===== config.mk =====
export PLATFORM = asap7
export DESIGN_NAME = regfile_scoreboard
export DESIGN_NICKNAME = d
export VERILOG_FILES = /design/src/rtl/definesPkg.sv /design/src/rtl/regfile_scoreboard_sb_counter.sv /design/src/rtl/regfile_scoreboard.sv
export SDC_FILE = /design/constraint.sdc
export NUM_CORES = 1
export LEC_CHECK = 0
export ABC_AREA = 1
export BUFFER_PORTS_ARGS = -buffer_cell BUFx2_ASAP7_75t_R
export CORE_UTILIZATION = 45
export CORNER = TC
export CTS_CLUSTER_DIAMETER = 20
export DETAILED_ROUTE_END_ITERATION = 10
export SYNTH_ARGS = -nofsm -noshare
export SYNTH_HDL_FRONTEND = slang
export SYNTH_SLANG_ARGS = --single-unit

===== constraint.sdc =====
# times in ps, capacitances in fF
create_clock -name clk -period 480 [get_ports clk]
set_clock_uncertainty 20 [all_clocks]
set_input_delay 24 -clock clk [delete_from_list [all_inputs] [get_ports clk]]
set_output_delay 24 -clock clk [all_outputs]
set_load 1 [all_outputs]

===== src/rtl/definesPkg.sv =====
// Shared register-file dimensions for the decode/writeback datapath.
// No logic: constants only.
// Consumers derive their address width from NREGS the same way as REG_AW.
package definesPkg;

  localparam int DATA_W = 16;
  localparam int NREGS  = 8;
  localparam int REG_AW = $clog2(NREGS);

endpackage


===== src/rtl/regfile_scoreboard_sb_counter.sv =====
// Per-register pending-write counter: counts issued writes not yet written back.
// State visible one cycle after inc/dec; full/dec_hit/underflow are combinational.
// Caller must not assert inc while full unless a decrement lands in the same cycle.
module sb_counter #(
  parameter int CNT_W = 2
) (
  input  logic             clk,
  input  logic             reset,
  input  logic             inc,
  input  logic             dec_req,
  output logic [CNT_W-1:0] cnt,
  output logic             dec_hit,
  output logic             full,
  output logic             underflow
);

  localparam logic [CNT_W-1:0] CNT_MAX = '1;

  // A writeback only retires an outstanding write if one exists.
  assign dec_hit   = dec_req && (cnt != '0);
  assign underflow = dec_req && (cnt == '0);
  assign full      = (cnt == CNT_MAX);

  // Coincident inc and dec cancel; the full guard keeps the count from wrapping.
  always_ff @(posedge clk or posedge reset) begin
    if (reset) begin
      cnt <= '0;
    end else if (inc && !dec_hit && !full) begin
      cnt <= cnt + CNT_W'(1);
    end else if (dec_hit && !inc) begin
      cnt <= cnt - CNT_W'(1);
    end
  end

endmodule


===== src/rtl/regfile_scoreboard.sv =====
// Register file with writeback bypass plus a pending-write scoreboard for decode.
// Reads and o_stall are combinational; writes and counts update on the next edge.
// o_stall holds decode when a source is still in flight or a counter would overflow.
module regfile_scoreboard #(
  parameter int DATA_W = definesPkg::DATA_W,
  parameter int NREGS  = definesPkg::NREGS,
  parameter int CNT_W  = 2,
  localparam int AW    = $clog2(NREGS)
) (
  input  logic              clk,
  input  logic              reset,
  input  logic              RFWrite,
  input  logic [AW-1:0]     regw,
  input  logic [DATA_W-1:0] dataw,
  input  logic [AW-1:0]     ra,
  input  logic [AW-1:0]     rb,
  input  logic              use_a,
  input  logic              use_b,
  input  logic              issue_valid,
  input  logic              issue_wr,
  input  logic [AW-1:0]     issue_rd,
  output logic [DATA_W-1:0] rd1,
  output logic [DATA_W-1:0] rd2,
  output logic              o_stall,
  output logic              o_err
);

  logic [DATA_W-1:0]           regs [NREGS];
  logic [NREGS-1:0][CNT_W-1:0] pend;
  logic [NREGS-1:0]            dec_hit;
  logic [NREGS-1:0]            full;
  logic [NREGS-1:0]            underflow;
  logic                        accept;
  logic                        haz_a;
  logic                        haz_b;
  logic                        haz_sat;
  logic [CNT_W-1:0]            thr_a;
  logic [CNT_W-1:0]            thr_b;

  // Register array: writeback lands on the edge, reset clears everything.
  always_ff @(posedge clk or posedge reset) begin
    if (reset) begin
      for (int i = 0; i < NREGS; i++) begin
        regs[i] <= '0;
      end
    end else if (RFWrite) begin
      regs[regw] <= dataw;
    end
  end

  // Combinational reads, forwarding the writeback in flight this cycle.
  always_comb begin
    rd1 = regs[ra];
    rd2 = regs[rb];
    if (RFWrite && (regw == ra)) rd1 = dataw;
    if (RFWrite && (regw == rb)) rd2 = dataw;
  end

  // Hazards: a source may have one outstanding write if the bypass covers it now;
  // a destination counter at max may only take a new write if one retires now.
  always_comb begin
    thr_a   = (RFWrite && (regw == ra)) ? CNT_W'(1) : CNT_W'(0);
    thr_b   = (RFWrite && (regw == rb)) ? CNT_W'(1) : CNT_W'(0);
    haz_a   = use_a && (pend[ra] > thr_a);
    haz_b   = use_b && (pend[rb] > thr_b);
    haz_sat = issue_wr && full[issue_rd] && !dec_hit[issue_rd];
    o_stall = issue_valid && (haz_a || haz_b || haz_sat);
  end

  assign accept = issue_valid && !o_stall;

  for (genvar g = 0; g < NREGS; g++) begin : g_cnt
    sb_counter #(
      .CNT_W (CNT_W)
    ) u_cnt (
      .clk       (clk),
      .reset     (reset),
      .inc       (accept && issue_wr && (issue_rd == AW'(g))),
      .dec_req   (RFWrite && (regw == AW'(g))),
      .cnt       (pend[g]),
      .dec_hit   (dec_hit[g]),
      .full      (full[g]),
      .underflow (underflow[g])
    );
  end

  // Sticky error: any writeback with nothing outstanding for its register.
  always_ff @(posedge clk or posedge reset) begin
    if (reset) begin
      o_err <= 1'b0;
    end else if (|underflow) begin
      o_err <= 1'b1;
    end
  end

endmodule


==> results of run 1 <==
[power breakdown]
group	switching (uW)	internal [uW]
clock	149	198
sequential	114	421
combinational	269	243
[how the worst min path moves through the flow]
stage | start | to | slack, ps | cells past startpoint
2_1_floorplan | dataw[0] | regs[0] | 39 | 2
3_3_place_gp | reset | g_cnt[5].u_cnt.cnt[1] | 40 | 2
3_5_place_dp | reset | g_cnt[5].u_cnt.cnt[0] | 40 | 2
4_1_cts | dataw[3] | regs[35] | 0.9 | 5
5_1_grt | dataw[3] | regs[19] | 0.4 | 5
6_report | dataw[3] | regs[19] | 5 | 5
[cells in the mapped netlist (all sizes together)]
cell type	number	area share (%)
AND2	14	0.78
AND3	42	2.4
AO21	385	22
AO32	36	2.7
AOI21	28	2.1
BUF	113	5.7
DFFASRHQN	145	35
INV	95	2.7
NAND2	76	4.5
NAND3	27	3.2
NOR2	192	11
NOR3	8	0.91
OA21	4	0.26
OAI21	46	3.4
OAI22	32	3.0
OR3	1	0.056
OR5	1	0.075
TIEHI	1	0.028
XOR2	5	0.53
[logic make-up (layout without fill, tap and decap cells)]
logic type / after synthesis / after routing / share of synthesized area, %
AO/OA/AOI/OAI: 531 / 531 / 33.0
XOR/XNOR: 5 / 5 / 0.532
buffers and inverters: 208 / 300 / 8.38
flip-flops: 145 / 145 / 35.2
other: 1 / 145 / 0.0280
AND/OR/NAND/NOR: 361 / 361 / 22.9
[state kept, by name (all words and copies together), names as in the netlist]
name / flops
g_cnt.u_cnt.cnt: 16
regs: 128
o_err: 1
[metal layers]
layer,global-route usage [%],part of all wire [%],up-vias
M7,0,0,-
M6,0,0,0
M5,2.17,1.9,0
M4,2.78,11,93
M3,25.3,50,863
M2,30.2,38,7178
M1,-,-,4566
[final cells by class]
| type | count | area share [%] |
|---|---|---|
| timing repair buffer | 174 | 7.55 |
| tie | 145 | 3.60 |
| tap | 136 | 2.25 |
| clock inverter | 6 | 0.306 |
| multi-input combinational | 897 | 50.1 |
| inverter | 95 | 2.42 |
| sequential | 145 | 31.2 |
| clock buffer | 25 | 2.58 |
[through the flow]
stage                     cells  setup WS [ps]
after floorplan            1395           43.4
after global placement     1519           45.8
after detailed placement   1519           40.0
after CTS                  1623           67.4
after global routing       1623           52.7
final                      1623           71.8
[critical path, cell delays in order (launching register included)]
cell and delay, ps:
DFFASRHQNx1 97, NAND2x1 39, AND2x2 36, OAI21x1 14
OAI21x1 15, AOI21x1 23, OA21x2 31, BUFx2 20
[cell usage in the layout (no fill, tap or decap), types with 2 or more instances in the layout]
cell type and count:
INVx2 2, XOR2x1 2, NAND2x2 6, OA21x2 4, NOR3x1 7, BUFx10 19
BUFx2 144, INVx1 91, OAI21x1 46, OAI22x1 32, AOI21x1 28, INVx3 4
NAND3x1 22, AO21x1 385, XOR2x2 3, INVx5 2, AO32x1 36, AND2x2 14
NOR2x2 7, BUFx8 2, NAND2x1 70, AND3x1 42, TIEHIx1 145, NAND3x2 5
BUFx6f 2, DFFASRHQNx1 145, NOR2x1 185, BUFx3 31
==> flow_metrics.tcl, run 1 <==
set metrics [dict create \
    startpoint "g_cnt[6].u_cnt.cnt[0]" \
    p_total_uw 1390 \
    power_density_nw_per_um2 7920 \
    fin_crit_ps 408 \
    p_leak_uw 0.112 \
    cts-root-buf "BUFx4" \
    netlist_instances 1251 \
    rsz0062_at_grt "no" \
    core_um2 341 \
    critPathRequiredTime_ps 436 \
    hold_viol 0 \
    period_share_pct 85.0 \
    routed_via_density 7.83 \
    wl_m4_um 464 \
    nets 1510 \
    tightest_slew_ps 220 \
    setup_viol 0 \
    seq_area_frac_synth_pct 35.2 \
    first_iter_violations 279 \
    avgSynthCellArea_um2 0.125 \
    cts_hold_buf 73 \
    rows 68 \
    wire_per_inst_um 2.69 \
    io_buffer_count 68 \
    worstPathMaxFanout 8 \
    grt_overflow 0 \
    drv_slew 0 \
    post-cts-setup-buffers 0 \
    die_y_um 20.6 \
    maxSlewHeadroom_pct 31.2 \
    yosys_register_bits 145 \
    grt_usage_pct 12.4 \
    cts_tree "built" \
    regArea_um2 55.0 \
    ir_worst_vdd_mv 2.54 \
    path_class "reg -> out" \
    post-route-util_pct 51.6 \
    vias 12700 \
    ctsLongestPathBuffers 2 \
    endpoint "o_stall" \
    hpwl_um 2670 \
    area_growth_pct 12.7 \
    status "completed" \
    grt_pass1_wl_um 6570 \
    firstDrtPassIters 4 \
    clock-sinks 145 \
    pin_count 69 \
    m2_length_um 1650 \
    placed_cell_area_um2 166 \
    yosys_warnings 1 \
    cts_resized 0 \
    startpoint_type "register" \
    r2r_cells 9 \
    final_area_um2 176 \
    initial_core_util_pct 45.8 \
    die_area_um2 426 \
    tns_ps 0 \
    ys_types 29 \
    wl_m3_um 2170 \
    nFillCells 1901 \
    maxCapViolCount 0 \
    arrival_ps 364 \
    holdWs_ps 5.04 \
    clkTransAtPathRegs_ps 17 \
    cts_made_buffers 17 \
    endpoint_kind "output port" \
    grt_pass1_vias 11300 \
    die_w_um 20.6 \
    antennaDiodeCount 0 \
    drc 0 \
    fmax_mhz 2450 \
    r2r-end "g_cnt[2].u_cnt.cnt[1]" \
    final_layout_size_suffix_gt1_share_pct 16.7 \
    ctsHtreeMaxLevel 4 \
    clock_latency_ps 88 \
    synth_area_um2 156 \
    worstReg2RegStart "g_cnt[6].u_cnt.cnt[0]" \
    antenna_left 0 \
    grt_max_degree 53 \
    multiInputGateArea_um2 88.1 \
    regToRegSetupSlack_ps 75 \
    hold_path_class "in -> reg" \
    place_congestion 0.569 \
    wl_um 4360 \
]
Power figures use the tool's default switching activity.
==> run 2: changes to the inputs <==
- ABC_AREA: 1 -> unset
- CTS_CLUSTER_DIAMETER: 20 -> 30
==> run 2 against run 1 <==
- die area decreased by 3.3%
- register-to-register slack worse by 4 ps
- worst setup slack worse by 42 ps
- critical path type unchanged
- critical endpoint unchanged
- largest cell class unchanged
==> flow_metrics.tcl, run 2 <==
set metrics [dict create \
    placed_cell_area_um2 160 \
    synth_common_cells "NAND2x1, OA211x2, DFFASRHQNx1, OA21x2, BUFx2" \
    antennaDiodeCount 0 \
    worstPathMaxFanout 6 \
    grt_usage_pct 12.0 \
    clock_latency_ps 88 \
    power_density_nw_per_um2 7650 \
    rows 67 \
    grt_overflow 0 \
    yosys.area.top_type "DFFASRHQNx1" \
    ctsLongestPathBuffers 2 \
    p_leak_uw 0.122 \
    grt_use_m3_pct 24.8 \
    top_register "regs" \
    setup_viol 0 \
    regArea_um2 55.0 \
    wl_um 4100 \
    die_area_um2 412 \
    routed_via_density 7.98 \
    ys.flop_type "DFFASRHQNx1" \
    period_share_pct 93.7 \
    seq_area_frac_synth_pct 36.5 \
    dpl_worst_slack_ps 50.5 \
    first_iter_violations 334 \
    final_common_cell "NAND2x1" \
    synth.area.top_cells "DFFASRHQNx1, NAND2x1, OA211x2" \
    synth_area_um2 151 \
    final_layout_size_suffix_gt1_share_pct 39.9 \
    crit_slowest_cell "DFFASRHQNx1" \
    clock-sinks 145 \
    nFillCells 1859 \
    vias 12500 \
    wire_per_inst_um 2.63 \
    antenna_left 0 \
    async_reset_ff_share_pct 100 \
    largest_reg_flops 128 \
    drv_slew 0 \
    reg_top3 "regs (128), g_cnt.u_cnt.cnt (16), o_err (1)" \
    synth.top_cell.area_share_pct 36.5 \
    endpoint_kind "output port" \
    multiInputGateArea_um2 82.2 \
    fmax_mhz 2220 \
    die_y_um 20.3 \
    yosys_warnings 1 \
    drc 0 \
    tns_ps 0 \
    place_congestion 0.557 \
    grt_pass1_vias 10700 \
    maxCapViolCount 0 \
    avgSynthCellArea_um2 0.126 \
    hold_viol 0 \
    tightest_slew_ps 254 \
    path_class "reg -> out" \
    cts-root-buf "BUFx4" \
    io_buffer_count 68 \
    ir_worst_vdd_mv 3.02 \
    grt-busiest-layer "M2" \
    grt_pass1_wl_um 6130 \
    firstDrtPassIters 4 \
    core_um2 330 \
    die_w_um 20.3 \
    cts_made_buffers 17 \
    pin_count 69 \
    netlist_instances 1195 \
    grt_max_degree 91 \
    hpwl_um 2570 \
    path_cells "INVx1 > OA211x2 > OA21x2 > OR4x1 > AO22x1 > AO21x1 > AND2x2 > BUFx2" \
    yosys_register_bits 145 \
    worst_slack_ps 30.1 \
    area_growth_pct 13.2 \
    cts_tree "built" \
    placed_cells 1453 \
    nets 1450 \
    arrival_ps 406 \
    hold_path_class "in -> reg" \
    fin_crit_ps 450 \
    grt_use_m4_pct 2.57 \
    maxSlewHeadroom_pct 20.5 \
    final-instance-count-excl-fill 1562 \
    ys_types 33 \
    final_cell_mix "NAND2x1, OA211x2, DFFASRHQNx1, TIEHIx1, BUFx2" \
    final_area_um2 170 \
    critical_path.max_stage_delay_ps 80 \
    initial_core_util_pct 45.6 \
    clkTransAtPathRegs_ps 18 \
    grt.m2_usage_pct 29.2 \
    ctsHtreeMaxLevel 4 \
    rsz0062_at_grt "no" \
    startpoint_type "register" \
    status "completed" \
    synth_most_common_cell "NAND2x1" \
    critPathRequiredTime_ps 436 \
]
[run 2: cell types whose count changed in the layout (fill, tap and decap cells not counted), moves of 30 or more]
| cell | delta |
|---|---|
| AO21x1 | -309 |
| OR3x1 | +78 |
| AO32x1 | -30 |
| NOR2x1 | -179 |
| NAND2x1 | +163 |
| OA21x2 | +137 |
| OA211x2 | +150 |
| OR2x2 | +38 |
| OAI22x1 | -31 |
| OAI21x1 | -44 |
[run 2: final timing paths]
| check | from | end | slack, ps | depth (start not counted) |
|---|---|---|---|---|
| max | g_cnt[4].u_cnt.cnt[0] | o_stall | 30 | 8 |
| min | dataw[6] | regs[102] | 7 | 5 |
| max reg2reg | g_cnt[5].u_cnt.cnt[0] | g_cnt[7].u_cnt.cnt[1] | 72 | 7 |
| min reg2reg | regs[24] | regs[24] | 55 | 2 |
| max in group asynchronous | reset | g_cnt[0].u_cnt.cnt[0] | 351 | 7 |
| min in group asynchronous | reset | regs[41] | 7 | 7 |
[run 2: timing repair]
action | 4_1_cts | 5_1_grt
hold buffers | 77 | 0
endpoints found under the hold margin | 192 | 0
setup buffers | 0 | 0
setup endpoints to repair | 0 | 0
[run 2: cells by family after synthesis]
family,Yosys count,synth area share [%]
other,1,0.0290
and+or+nand+nor,436,25.7
xor gates and xnor gates,15,1.61
buffers and inverters,213,8.88
AOI/OAI and AO/OA,385,27.3
DFF,145,36.5
[run 2: power breakdown]
| part | total [uW] | leakage, uW | switching, uW | internal (uW) |
|---|---|---|---|---|
| sequential | 499 | 0.0269 | 76.7 | 423 |
| combinational | 463 | 0.0876 | 206 | 257 |
| clock | 342 | 0.00710 | 166 | 176 |
[run 2: layout make-up]
class                   instances  share of cell area, %
flip-flops and latches        145                   32.2
inverters                      96                   2.49
clock inverters                13                  0.855
clock buffers                  19                   2.20
well taps                     134                   2.29
multi-input cells             836                   48.2
repair buffers                174                   7.99
tie cells                     145                   3.72
[run 2: per-layer routing]
metal	part of all wire [%]	vias to the layer above	wire length (um)
M1	-	4407	-
M2	39	7156	1580
M3	50	845	2040
M4	10	52	429
M5	1.4	0	56
M6	0	0	0
M7	0	-	0
[run 2: per-stage QoR]
| step | util (%) | total power (uW) | hold slack [ps] |
|---|---|---|---|
| floorplan | - | 887 | 41.7 |
| global placement | 48.3 | 946 | 38.8 |
| detailed placement | 48.3 | 948 | 38.9 |
| CTS | 51.6 | 1300 | 1.80 |
| global route | 51.6 | 1340 | 2.53 |
| finish | 51.6 | 1300 | 6.66 |
[run 2: critical path: cells and delay by family, from the launching register on]
family | cells | cell delay [ps]
buffers and inverters | 2 | 49
and+or+nand+nor | 2 | 61
DFF | 1 | 80
AOI/OAI and AO/OA | 4 | 127
